File: src/rtl/vga_pkg.sv
// Shared VGA timing definitions: receiver FSM states and default 640x480 timing.
package vga_pkg;

  typedef enum logic [1:0] {
    SEARCH = 2'd0,
    TRACK  = 2'd1,
    LOCKED = 2'd2
  } vga_rx_state_t;

  localparam int DEF_H_TOTAL     = 800;
  localparam int DEF_H_SYNC      = 96;
  localparam int DEF_H_BP        = 48;
  localparam int DEF_H_ACTIVE    = 640;
  localparam int DEF_V_TOTAL     = 521;
  localparam int DEF_V_SYNC      = 2;
  localparam int DEF_V_BP        = 29;
  localparam int DEF_V_ACTIVE    = 480;
  localparam int DEF_LOCK_FRAMES = 2;

  localparam int H_CNT_W = 12;
  localparam int V_CNT_W = 11;
  localparam int COORD_W = 10;

endpackage

File: src/rtl/vga_period_cnt.sv
// Period counter for one sync axis: samples an active-low sync on pixel ticks,
// flags its falling edge, and counts advance events between edges (saturating).
// at_end says the count sits on the last position of a nominal period.
module vga_period_cnt
  import vga_pkg::*;
#(
  parameter int W      = H_CNT_W,
  parameter int PERIOD = DEF_H_TOTAL
) (
  input  logic         clk,
  input  logic         rst_n,
  input  logic         en,
  input  logic         adv,
  input  logic         sync_n,
  output logic [W-1:0] cnt,
  output logic         fall,
  output logic         at_end,
  output logic         seen
);

  logic sync_q;

  assign fall   = en & sync_q & ~sync_n;
  assign at_end = (cnt == W'(PERIOD - 1));

  // Sample sync on ticks; restart the count on a sync fall, otherwise advance and stick at all-ones.
  always_ff @(negedge clk or negedge rst_n) begin
    if (!rst_n) begin
      sync_q <= 1'b1;
      cnt    <= '0;
      seen   <= 1'b0;
    end else begin
      if (en) begin
        sync_q <= sync_n;
      end
      if (fall) begin
        cnt  <= '0;
        seen <= 1'b1;
      end else if (adv && (cnt != {W{1'b1}})) begin
        cnt <= cnt + 1'b1;
      end
    end
  end

endmodule

File: src/rtl/vga_sync_rx.sv
// VGA timing receiver: measures line/frame periods from hsync/vsync, locks after
// LOCK_FRAMES consecutive good frames, and regenerates coordinates and data-enable.
module vga_sync_rx
  import vga_pkg::*;
#(
  parameter int H_TOTAL     = DEF_H_TOTAL,
  parameter int H_SYNC      = DEF_H_SYNC,
  parameter int H_BP        = DEF_H_BP,
  parameter int H_ACTIVE    = DEF_H_ACTIVE,
  parameter int V_TOTAL     = DEF_V_TOTAL,
  parameter int V_SYNC      = DEF_V_SYNC,
  parameter int V_BP        = DEF_V_BP,
  parameter int V_ACTIVE    = DEF_V_ACTIVE,
  parameter int LOCK_FRAMES = DEF_LOCK_FRAMES
) (
  input  logic               i_clk,
  input  logic               i_reset_n,
  input  logic               en,
  input  logic               i_hsync,
  input  logic               i_vsync,
  output logic [COORD_W-1:0] o_x,
  output logic [COORD_W-1:0] o_y,
  output logic               o_de,
  output logic               o_line_start,
  output logic               o_frame_start,
  output logic               o_locked,
  output logic               o_err
);

  localparam int HA0     = H_SYNC + H_BP;
  localparam int VA0     = V_SYNC + V_BP;
  localparam int TIMEOUT = 2 * H_TOTAL;

  logic [H_CNT_W-1:0] h_cnt;
  logic [V_CNT_W-1:0] v_cnt;
  logic               h_fall, v_fall, h_end, v_end, h_seen, v_seen;
  logic               line_bad, bad_line, frame_good, timeout, h_in, v_in;
  logic [3:0]         good_frames;
  logic               err;
  vga_rx_state_t      state;

  // Horizontal: counts pixel ticks between hsync falls.
  vga_period_cnt #(.W(H_CNT_W), .PERIOD(H_TOTAL)) u_h_cnt (
    .clk(i_clk), .rst_n(i_reset_n), .en(en), .adv(en), .sync_n(i_hsync),
    .cnt(h_cnt), .fall(h_fall), .at_end(h_end), .seen(h_seen)
  );

  // Vertical: counts hsync falls between vsync falls; the vsync fall wins a tie.
  vga_period_cnt #(.W(V_CNT_W), .PERIOD(V_TOTAL)) u_v_cnt (
    .clk(i_clk), .rst_n(i_reset_n), .en(en), .adv(h_fall), .sync_n(i_vsync),
    .cnt(v_cnt), .fall(v_fall), .at_end(v_end), .seen(v_seen)
  );

  // A line is bad when its hsync fall arrives early or late; the same-tick bad
  // line must count against the frame being closed by a coincident vsync fall.
  assign bad_line   = h_fall & ~h_end;
  assign frame_good = v_end & ~(line_bad | bad_line);
  assign timeout    = en & ~h_fall & (h_cnt >= H_CNT_W'(TIMEOUT));

  // Sticky bad-line flag, scoped to one frame.
  always_ff @(negedge i_clk or negedge i_reset_n) begin
    if (!i_reset_n) begin
      line_bad <= 1'b0;
    end else if (v_fall) begin
      line_bad <= 1'b0;
    end else if (bad_line) begin
      line_bad <= 1'b1;
    end
  end

  // Lock FSM; every event is qualified by en, err is a single-clock pulse.
  always_ff @(negedge i_clk or negedge i_reset_n) begin
    if (!i_reset_n) begin
      state       <= SEARCH;
      good_frames <= 4'd0;
      err         <= 1'b0;
    end else begin
      err <= 1'b0;
      if (timeout) begin
        if (state != SEARCH) begin
          err <= 1'b1;
        end
        state       <= SEARCH;
        good_frames <= 4'd0;
      end else begin
        case (state)
          SEARCH: begin
            if (v_fall) begin
              state       <= TRACK;
              good_frames <= 4'd0;
            end
          end
          TRACK: begin
            if (v_fall) begin
              if (frame_good) begin
                good_frames <= good_frames + 4'd1;
                if ((good_frames + 4'd1) == 4'(LOCK_FRAMES)) begin
                  state <= LOCKED;
                end
              end else begin
                good_frames <= 4'd0;
              end
            end
          end
          LOCKED: begin
            if (bad_line || (v_fall && !frame_good)) begin
              state       <= TRACK;
              good_frames <= 4'd0;
              err         <= 1'b1;
            end
          end
          default: begin
            state       <= SEARCH;
            good_frames <= 4'd0;
          end
        endcase
      end
    end
  end

  // Active window decode straight from the count registers (no extra latency).
  assign h_in = (h_cnt >= H_CNT_W'(HA0)) && (h_cnt < H_CNT_W'(HA0 + H_ACTIVE));
  assign v_in = (v_cnt >= V_CNT_W'(VA0)) && (v_cnt < V_CNT_W'(VA0 + V_ACTIVE));

  assign o_x      = h_in ? COORD_W'(h_cnt - H_CNT_W'(HA0)) : '0;
  assign o_y      = v_in ? COORD_W'(v_cnt - V_CNT_W'(VA0)) : '0;
  assign o_locked = (state == LOCKED);
  assign o_de     = o_locked & h_in & v_in;
  assign o_err    = err;

  // h_cnt is also 0 straight out of reset, before any hsync was seen; only a
  // count restarted by a real hsync fall marks a line start.
  assign o_line_start  = h_seen & (h_cnt == '0);
  assign o_frame_start = o_line_start & v_seen & (v_cnt == '0);

endmodule

File: config.mk
export PLATFORM = asap7
export DESIGN_NAME = vga_sync_rx
export DESIGN_NICKNAME = d
export VERILOG_FILES = /design/src/rtl/vga_pkg.sv /design/src/rtl/vga_period_cnt.sv /design/src/rtl/vga_sync_rx.sv
export SDC_FILE = /design/constraint.sdc
export NUM_CORES = 1
export LEC_CHECK = 0
export BUFFER_PORTS_ARGS = -buffer_cell BUFx4_ASAP7_75t_R
export CAP_MARGIN = 20
export CORE_MARGIN = 2
export CORE_UTILIZATION = 56
export CORNER = BC
export DETAILED_ROUTE_END_ITERATION = 7
export PLACE_DENSITY = 0.84
export SYNTH_ARGS = -nofsm -noshare
export SYNTH_HDL_FRONTEND = slang
export SYNTH_SLANG_ARGS = --single-unit
File: constraint.sdc
# times in ps, capacitances in fF
create_clock -name i_clk -period 360 [get_ports i_clk]
set_clock_uncertainty 10 [all_clocks]
set_input_delay 72 -clock i_clk [delete_from_list [all_inputs] [get_ports i_clk]]
set_output_delay 72 -clock i_clk [all_outputs]
set_load 1 [all_outputs]
==> results.tsv, run 1 <==
stage	metric	value	unit
status	run status	finished, violations left	
status	violations in the final reports	setup timing	
die	total number of placement rows	29	
critical_path	critical-path cell list	OR5x1, OR3x1, OR3x1, OA211x2, AND2x2, BUFx6f	
synth	number of flip-flops and latches in the synthesized netlist	35	
synth	most area-consuming cells after synthesis	DFFASRHQNx1 37%, AO21x1 5.1%, AND2x2 4.4%	
routing	via count	3425	
synth	share of synthesized area occupied by flip-flops and latches	36.8	%
clock_tree	buffer depth of the longest clock path	2	
cells_and_area	antenna diode instance count	0	
routing	routed length on M4	114	um
timing	final setup violating endpoints	28	
clock_tree	clock slew seen by the registers of the worst setup and hold paths	14	ps
synth	most used flip-flop cell after synthesis	DFFASRHQNx1	
global_routing	M2 Use GR	15.6	%
critical_path	worst reg2reg path depth	7	
global_routing	vias in the first global route	3289	
critical_path	top fanout value on the critical path	5	
synth	number of cells produced by synthesis	282	
flow_run	total of max-cap violations	0	
critical_path	Most common cell on crit path	OR3x1	
clock_tree	clock tree from TritonCTS	done	
power_and_ir_drop	total internal power	367	uW
critical_path	Buffers & Inverters on Critical Path	1	
clock_tree	Clock Latency Late Sink	54	ps
power_and_ir_drop	clock share of power	30.4	%
synth	Distinct cells, synth	34	
routing	DR WL M3	508	um
cells_and_area	fraction of layout instances using a drive strength above 1	43.4	%
critical_path	delay of the slowest critical-path stage	43	ps
global_routing	routing usage on M3	17.2	%
synth	fraction of synthesized cell area taken by the top area cell type	36.8	%
global_routing	first-pass GRT wire length	1.53	mm
power_and_ir_drop	static power due to leakage	0.0354	uW
synth	fraction of synthesis flops using an asynchronous set or reset pin	100	%
timing	Hold Violations, Final	0	
routing	final antenna-violating net count	0	
die	area enclosed by the die boundary	145	um2
synth	largest area contributor in the netlist	DFFASRHQNx1	
timing	worst slew pin tran	66.9	ps
global_routing	maximum number of pins on one net before global-route repair	26	
power_and_ir_drop	share of total power in combinational logic	47.3	%
die	initial core utilization	58.1	%
power_and_ir_drop	switching share of power	40.9	%
clock_tree	root buffer cell	BUFx2	
power_and_ir_drop	sequential cell fraction of total power	22.3	%
synth	count of synthesis-stage warnings from yosys	1	
die	die boundary height	12.0	um
power_and_ir_drop	sw power	254	uW
die	width of the chip	12.0	um
placement	number of I/O port buffers	28	
clock_tree	H-tree level count	2	
cells_and_area	Layout Utilization	85.8	%
power_and_ir_drop	Max IR drop VDD	2800	uV
critical_path	Data arrival, critical path	430	ps
power_and_ir_drop	Power Total	621	uW
synth	top cells by count, synth	35 x DFFASRHQNx1, 35 x INVx1, 21 x AO21x1	
cells_and_area	layout overhead on the synthesized area	47.7	%
routing	Starting DRT DRC Count	65	
power_and_ir_drop	Power Density	11700	nW/um2
cells_and_area	nets@finish	453	
timing	worst-case headroom to the max-slew limit	79.1	%
timing	pins over their slew limit	0	
routing	vias per inst	6.76	
routing	wire per inst	1.88	um
routing	total routed wire length on the M2 layer	297	um
die	count of boundary I/O pins	30	
placement	post-detail-place hpwl	617	um
hold_path	number of cells on the worst hold path	1	
routing	Routed Wire Length	953	um
synth	syn_area_per_cell	0.128	um2
critical_path	number of logic stages on the critical path including buffering	6	
routing	number of DRC violations after detailed routing	0	
timing	unrepaired setup endpoints after global routing	true	
placement	RD Place Congestion	0.566	
hold_path	worst hold-check path type	reg -> reg	
clock_tree	clock net sink count	35	
critical_path	Slowest cell on crit path	DFFASRHQNx1	
routing	drt first pass iters	2	
critical_path	crit start category	flip-flop	
critical_path	critical path type	reg -> out	
global_routing	grt total ovfl	0	
die	total core area	62.2	um2
synth	Mapped Area	36.1	um2
clock_tree	clock buffers created by TritonCTS	5	
global_routing	global routing usage summed across all routing layers	7.91	%
global_routing	M4 routing resource usage after global routing	2.59	%
critical_path	cell family with the largest share of critical-path delay	simple AND/OR/NAND/NOR gates	
critical_path	Critical Path Sink Type	primary output	
timing	final setup TNS	-3004	ps
critical_path	Worst EP required	278	ps
global_routing	peak-usage layer in the global routing report	M3	
timing	min setup slack post-route	-152	ps
cell usage in the layout (no fill, tap or decap), types with 4 or more instances in the layout:
cell type	instances
AND4x1	6
TIEHIx1	35
NOR2x2	6
INVx1	64
AOI21x1	6
OAI21x1	12
DFFASRHQNx1	35
INVx3	4
XNOR2x2	7
AND3x1	14
BUFx2	5
XOR2x2	5
OA211x2	5
BUFx3	76
AO21x1	21
BUFx6f	22
OR3x1	17
NAND2x1	13
OR4x1	7
AND2x2	17
OA21x2	10
OR2x2	8
NOR2x1	8
BUFx4f	10
path summary, 6_finish.rpt:
check | startpoint | endpoint | slack, ps
min | line_bad | line_bad | 34
max in group asynchronous | i_reset_n | good_frames[0] | 93
min in group asynchronous | i_reset_n | good_frames[3] | 195
max reg2reg | u_h_cnt.cnt[2] | good_frames[3] | 73
max | u_v_cnt.cnt[0] | o_y[1] | -152
min reg2reg | line_bad | line_bad | 34
through the flow:
| step | area, um2 | setup WS, ps | std cells | hold WS [ps] |
|---|---|---|---|---|
| after floorplan | 38.7 | -121 | 316 | 26.0 |
| after global placement | 47.3 | -98.5 | 451 | 30.2 |
| after detailed placement | 47.3 | -101 | 451 | 31.8 |
| after CTS | 52.8 | -150 | 503 | 33.9 |
| after global routing | 53.3 | -158 | 507 | 33.9 |
| final | 53.3 | -152 | 507 | 33.9 |
state kept, by name, summed over array words and instances (netlist names), 2 cells and up:
name / count
u_h_cnt.cnt: 12
u_v_cnt.cnt: 11
good_frames: 4
state: 2
kinds of logic after synthesis:
logic type	count (synthesis)	synth area share (%)
flops	35	36.8
simple gates	112	28.6
other cells	2	0.242
xor+xnor	12	5.33
buf+inv	57	9.09
compound gates	64	19.9
power by group through the flow:
stage               combinational, uW  clock [uW]  sequential, uW
global placement                  250        29.8             138
detailed placement                253        29.8             139
finish                            294         189             138
CTS                               290         185             138
floorplan                         185        29.8             138
global route                      303         202             139
routing by layer:
metal	part of all wire, %	vias up
M4	12	49
M1	-	1256
M7	0	-
M2	31	1841
M3	53	279
M5	3.4	0
M6	0	0
area by class of cell:
type	instances	area (um2)
fillers	231	8.85
well taps	58	1.69
tie cells	36	1.57
clock buffers	6	0.802
repair buffers	112	11.8
inverters	34	1.60
flip-flops and latches	35	13.3
clock inverters	37	1.92
multi-input cells	189	20.7
worst reg2reg max path: stages, from the launching register on:
cell and delay (ps):
DFFASRHQNx1 45, BUFx3 23, OR5x1 47, OR5x1 43, AOI211x1 19, AND4x2 35, AND5x1 31, AO221x2 17
timing repair:
item / CTS / global route
pin swaps: 27 / 13
setup buffers: 10 / 4
cloned: 1 / 0
hold buffers: 0 / 0
gates resized for setup: 61 / 2
endpoints found under the hold margin: 0 / 0
endpoints found under the setup margin: 44 / 27
Note: power is estimated with default switching activity, not from simulation.
==> inputs of run 2 (changes only) <==
Settings changed: ABC_AREA set to 1.
==> run 2 against run 1 <==
The flow still finishes with violations (setup timing). Synthesized cell count increased by 17%. Core utilization fell by 1.1 points. First-iteration DRC count rose by 1.5%. Clock power shrank 19%. Non-clock buffer count grew 11. Largest power group unchanged. Highest routed layer unchanged.
==> results.tsv, run 2 <==
stage	metric	value	unit
routing	Starting DRT DRC Count	66	
power_and_ir_drop	Max IR drop VDD	3000	uV
placement	cell total after placement	531	
routing	routed length on M4	83	um
power_and_ir_drop	total internal power	314	uW
cells_and_area	commonest cells after routing, fill and taps aside	87 x BUFx3, 75 x INVx1, 62 x NAND2x1	
cells_and_area	number of flip-flops under the largest register name	12	
routing	Routed Wire Length	954	um
timing	worst-case headroom to the max-slew limit	69.0	%
cells_and_area	antenna diode instance count	0	
timing	Hold Violations, Final	0	
timing	worst slew pin tran	99.3	ps
cells_and_area	Layout fillers	302	
synth	Mapped Area	40.9	um2
power_and_ir_drop	share of total power in combinational logic	49.2	%
timing	final setup TNS	-2779	ps
status	violations in the final reports	setup timing	
critical_path	FF-to-FF Start	u_h_cnt.cnt[9]	
cells_and_area	post-layout instance count excluding filler cells	585	
power_and_ir_drop	Power Density	9450	nW/um2
routing	drt first pass iters	4	
timing	min setup slack post-route	-144	ps
power_and_ir_drop	switching share of power	44.7	%
global_routing	global routing usage summed across all routing layers	7.44	%
power_and_ir_drop	sw power	254	uW
placement	number of I/O port buffers	28	
routing	final antenna-violating net count	0	
routing	total routed wire length on the M2 layer	304	um
cells_and_area	leading registers by flop count	u_h_cnt.cnt x12, u_v_cnt.cnt x11, good_frames x4	
global_routing	grt total ovfl	0	
clock_tree	H-tree level count	2	
global_routing	maximum number of pins on one net before global-route repair	30	
synth	compound-cell area share of the yosys netlist	15.9	%
critical_path	crit start category	flip-flop	
clock_tree	Clock Latency Late Sink	53	ps
clock_tree	clock slew seen by the registers of the worst setup and hold paths	12	ps
cells_and_area	fraction of layout instances using a drive strength above 1	40.7	%
power_and_ir_drop	static power due to leakage	0.0409	uW
synth	fraction of synthesis flops using an asynchronous set or reset pin	100	%
clock_tree	hold buffer count at CTS	0	
routing	DR WL M3	535	um
clock_tree	buffer depth of the longest clock path	2	
cells_and_area	Layout Utilization	84.7	%
flow_run	total of max-cap violations	0	
global_routing	vias in the first global route	3485	
critical_path	critical path type	reg -> out	
synth	count of synthesis-stage warnings from yosys	1	
cells_and_area	Top reg by flops	u_h_cnt.cnt	
synth	top cells by count, synth	66 x NAND2x1, 46 x INVx1, 35 x DFFASRHQNx1	
cells_and_area	layout overhead on the synthesized area	47.0	%
critical_path	Worst EP required	278	ps
critical_path	Data arrival, critical path	422	ps
timing	final setup violating endpoints	29	
placement	post-detail-place hpwl	695	um
synth	adder and majority cell fraction of the synthesized area	0	%
critical_path	Critical Path Sink Type	primary output	
timing	pins over their slew limit	0	
status	run status	finished, violations left	
critical_path	top fanout value on the critical path	4	
die	initial core utilization	57.6	%
die	area enclosed by the die boundary	157	um2
synth	most repeated cell in the gate-level netlist after synthesis	NAND2x1	
clock_tree	root buffer cell	BUFx2	
clock_tree	clock net sink count	35	
clock_tree	clock buffers created by TritonCTS	5	
synth	largest area contributor in the netlist	DFFASRHQNx1	
synth	share of synthesized area occupied by flip-flops and latches	32.5	%
die	width of the chip	12.5	um
clock_tree	clock tree from TritonCTS	done	
synth	number of cells produced by synthesis	330	
power_and_ir_drop	sequential cell fraction of total power	23.8	%
synth	fraction of synthesized cell area taken by the top area cell type	32.5	%
hold_path	hold path startpoint	good_frames[2]	
synth	share of synthesized cell area in and, or, nand and nor gates	39.6	%
synth	syn_area_per_cell	0.124	um2
timing	unrepaired setup endpoints after global routing	true	
power_and_ir_drop	Power Total	568	uW
die	total core area	71.0	um2
synth	Distinct cells, synth	29	
routing	wire per inst	1.63	um
die	total number of placement rows	31	
synth	most used flip-flop cell after synthesis	DFFASRHQNx1	
routing	number of DRC violations after detailed routing	0	
cells_and_area	nets@finish	527	
synth	XOR/XNOR Fraction of Synth Area	5.10	%
die	count of boundary I/O pins	30	
critical_path	beginning of the critical path	u_v_cnt.cnt[0]	
synth	number of flip-flops and latches in the synthesized netlist	35	
die	die boundary height	12.5	um
synth	main combinational cell family by area after synthesis	simple AND/OR/NAND/NOR gates	
global_routing	first-pass GRT wire length	1.57	mm
placement	RD Place Congestion	0.546	
power_and_ir_drop	clock share of power	26.9	%
cells_and_area	most frequent standard cell in the layout excluding fill and tap cells	BUFx3	
routing	via count	3463	
hold_path	worst hold-check path type	reg -> reg	
synth	most area-consuming cells after synthesis	DFFASRHQNx1 32%, NAND2x1 14%, NOR2x1 7.1%	
routing	vias per inst	5.92	
==> run 2: layout make-up <==
type	count	area [um2]	share of cell area, %
tap	62	1.81	3.01
timing repair buffer	123	12.8	21.3
multi-input combinational	237	26.0	43.2
clock inverter	38	1.81	3.01
tie	36	1.57	2.62
inverter	49	2.49	4.15
clock buffer	5	0.365	0.607
sequential	35	13.3	22.1
==> run 2: worst paths after layout <==
kind                                   end  slack [ps]  cells past startpoint
setup / recovery                    o_y[7]        -144                      9
min in group asynchronous  u_h_cnt.cnt[11]         201                      1
setup reg to reg            good_frames[3]         104                     12
hold / removal              good_frames[2]          37                      1
hold reg to reg             good_frames[2]          37                      1
max in group asynchronous         state[1]          94                      2
==> run 2: cell families (layout without fill, tap and decap cells) <==
| logic type | Yosys count | count (layout) |
|---|---|---|
| other cells | 2 | 36 |
| simple gates | 165 | 166 |
| flops | 35 | 35 |
| xor+xnor | 13 | 13 |
| compound gates | 58 | 58 |
| buf+inv | 57 | 215 |
==> run 2: power by group through the flow <==
stage / Combinational, uW / Sequential, uW / Clock (uW)
after detailed placement: 257 / 137 / 29.8
after global placement: 253 / 137 / 29.8
after CTS: 274 / 135 / 151
after floorplan: 154 / 146 / 29.8
after global routing: 290 / 136 / 169
final: 279 / 135 / 153
==> run 2: stage by stage <==
| step | cell area [um2] | worst slack, ps | hold WS [ps] |
|---|---|---|---|
| floorplan | 43.9 | -91.1 | 25.6 |
| global placement | 55.5 | -93.6 | 34.1 |
| detailed placement | 55.5 | -97.7 | 36.3 |
| CTS | 59.7 | -143 | 36.5 |
| global route | 60.1 | -152 | 38.9 |
| finish | 60.1 | -144 | 36.9 |
==> run 2: routing by layer <==
metal / part of all wire [%] / vias to the layer above / global-route usage, %
M7: 0 / - / 0
M6: 0 / 0 / 0
M5: 3.2 / 0 / 2.43
M4: 8.7 / 50 / 2.42
M3: 56 / 193 / 16.9
M2: 32 / 1842 / 14.0
M1: - / 1378 / -
==> run 2: critical path, stage by stage, from the launching register on <==
cell and delay (ps):
DFFASRHQNx1 49, NOR2x2 14, BUFx6f 15, NAND3x1 13, NOR3x1 16, AOI21x1 15, NAND2x1 14, NOR2x1 19
AND2x2 20, BUFx6f 12
==> run 2: timing repair <==
action / CTS / global route
resized for setup: 52 / 2
cloned: 2 / 0
setup buffers: 6 / 4
endpoints found under the setup margin: 39 / 30
pin swaps: 27 / 12
==> inputs of run 3 (changes only) <==
Settings changed: CORE_MARGIN 2 to not set.
Clock period 360 ps to 620 ps, I/O delays scaled along.
==> run 3 against run 2 <==
The run still ends with setup timing unresolved. Register-to-register slack got worse by 110 ps. Non-clock buffer count increased by 14. Sequential share of layout area decreased by 0.33 points. Wire length increased by 26%. Core utilization increased by 1.3 points. Via count increased by 12%. Count of clock-buffer cells in the layout unchanged. Largest cell class unchanged. Sequential cell count unchanged. Clock power decreased by 43%.
==> results.tsv, run 3 (same netlist as run 2, synthesis figures left out) <==
stage	metric	value	unit
timing	final setup violating endpoints	23	
die	count of boundary I/O pins	30	
global_routing	global routing usage summed across all routing layers	12.6	%
timing	worst-case headroom to the max-slew limit	70.9	%
clock_tree	clock net sink count	35	
status	run status	finished, violations left	
die	area enclosed by the die boundary	111	um2
placement	post-detail-place hpwl	600	um
timing	final setup TNS	-1122	ps
cells_and_area	number of flip-flops under the largest register name	12	
routing	Routed Wire Length	1.21	mm
cells_and_area	Layout fillers	267	
global_routing	M2 Use GR	26.4	%
critical_path	Critical Path Sink Type	primary output	
placement	RD Place Congestion	0.558	
status	violations in the final reports	setup timing	
critical_path	Data arrival, critical path	556	ps
power_and_ir_drop	Power Total	321	uW
critical_path	critical path type	reg -> out	
clock_tree	clock tree from TritonCTS	done	
die	total number of placement rows	31	
cells_and_area	leading registers by flop count	u_h_cnt.cnt x12, u_v_cnt.cnt x11, good_frames x4	
power_and_ir_drop	Power Density	5270	nW/um2
routing	final antenna-violating net count	0	
global_routing	grt total ovfl	0	
timing	Hold Violations, Final	0	
clock_tree	root buffer cell	BUFx2	
cells_and_area	fraction of layout instances using a drive strength above 1	41.3	%
routing	via count	3862	
power_and_ir_drop	static power due to leakage	0.0425	uW
clock_tree	buffer depth of the longest clock path	2	
clock_tree	clock slew seen by the registers of the worst setup and hold paths	14	ps
clock_tree	hold buffer count at CTS	0	
global_routing	peak-usage layer in the global routing report	M2	
routing	wire per inst	2.01	um
cells_and_area	Layout Utilization	85.9	%
die	width of the chip	10.5	um
cells_and_area	commonest cells after routing, fill and taps aside	103 x BUFx3, 81 x INVx1, 62 x NAND2x1	
routing	drt first pass iters	5	
global_routing	vias in the first global route	3710	
clock_tree	Clock Latency Late Sink	54	ps
critical_path	Worst EP required	486	ps
cells_and_area	most frequent standard cell in the layout excluding fill and tap cells	BUFx3	
routing	number of DRC violations after detailed routing	0	
cells_and_area	Top reg by flops	u_h_cnt.cnt	
timing	pins over their slew limit	0	
die	initial core utilization	57.6	%
global_routing	routing usage on M3	26.0	%
critical_path	top fanout value on the critical path	5	
cells_and_area	nets@finish	541	
cells_and_area	antenna diode instance count	0	
critical_path	crit start category	flip-flop	
routing	Starting DRT DRC Count	76	
cells_and_area	layout overhead on the synthesized area	49.2	%
timing	worst slew pin tran	93.0	ps
global_routing	M4 routing resource usage after global routing	4.45	%
global_routing	first-pass GRT wire length	1.77	mm
routing	vias per inst	6.45	
timing	min setup slack post-route	-69.9	ps
power_and_ir_drop	Max IR drop VDD	2220	uV
timing	unrepaired setup endpoints after global routing	true	
placement	number of I/O port buffers	28	
die	total core area	71.0	um2
cells_and_area	multi-input combinational cell area	26.4	um2
global_routing	maximum number of pins on one net before global-route repair	36	
cells_and_area	area taken by flip-flops and latches	13.3	um2
clock_tree	H-tree level count	2	
flow_run	total of max-cap violations	0	
hold_path	worst hold-check path type	reg -> reg	
clock_tree	clock buffers created by TritonCTS	5	
die	die boundary height	10.5	um
==> run 3: final cells by class <==
class | count | area share (%)
tie cells | 36 | 2.58
inverters | 49 | 3.68
flip-flops and latches | 35 | 21.8
clock buffers | 5 | 0.598
multi-input cells | 237 | 43.4
clock inverters | 38 | 2.77
repair buffers | 137 | 22.3
well taps | 62 | 2.96
==> run 3: repair_timing <==
action | CTS | global route
pin swaps | 27 | 21
gates cloned | 1 | 0
endpoints found under the setup margin | 22 | 24
setup buffers | 57 | 16
gates resized for setup | 63 | 9
==> run 3: final timing paths <==
kind / from / to / slack, ps / depth (start not counted)
setup / recovery: u_v_cnt.cnt[2] / o_y[1] / -70 / 9
hold / removal: u_v_cnt.seen / u_v_cnt.seen / 30 / 1
setup reg to reg: u_h_cnt.cnt[8] / u_h_cnt.cnt[9] / -1 / 44
hold reg to reg: u_v_cnt.seen / u_v_cnt.seen / 30 / 1
max in group asynchronous: i_reset_n / u_h_cnt.sync_q / 184 / 1
min in group asynchronous: i_reset_n / u_v_cnt.cnt[1] / 379 / 1
==> run 3: metrics by stage <==
| stage | cell area [um2] | std cells | hold slack (ps) | setup WS (ps) |
|---|---|---|---|---|
| after global placement | 50.6 | 491 | 26.9 | -17.1 |
| after floorplan | 42.5 | 364 | 25.6 | -13.1 |
| final | 61.0 | 599 | 29.8 | -69.9 |
| after CTS | 59.6 | 590 | 27.3 | -62.0 |
| after global routing | 61.0 | 599 | 29.8 | -76.9 |
| after detailed placement | 50.6 | 491 | 26.9 | -21.7 |
==> run 3: power breakdown <==
part,switching [uW],internal [uW],total (uW),leakage (uW)
clock network,61.0,25.7,86.7,0.000870
logic,80.7,73.5,154,0.0379
registers,9.37,71.0,80.4,0.00371
==> run 3: layer usage <==
layer / wire length, um / part of all wire [%] / vias up
M7: 2 / 0.17 / -
M6: 1 / 0.083 / 2
M5: 62 / 5.1 / 6
M4: 161 / 13 / 75
M3: 610 / 51 / 380
M2: 366 / 30 / 1994
M1: - / - / 1405
==> run 3: critical path: stages (launching register included) <==
cell         delay (ps)
DFFASRHQNx1          46
NOR2x1               19
BUFx3                19
NAND3x2              12
NOR3x1               15
AOI21x1              16
NAND2x1              15
NOR2x2               18
AND2x2               19
BUFx6f               11
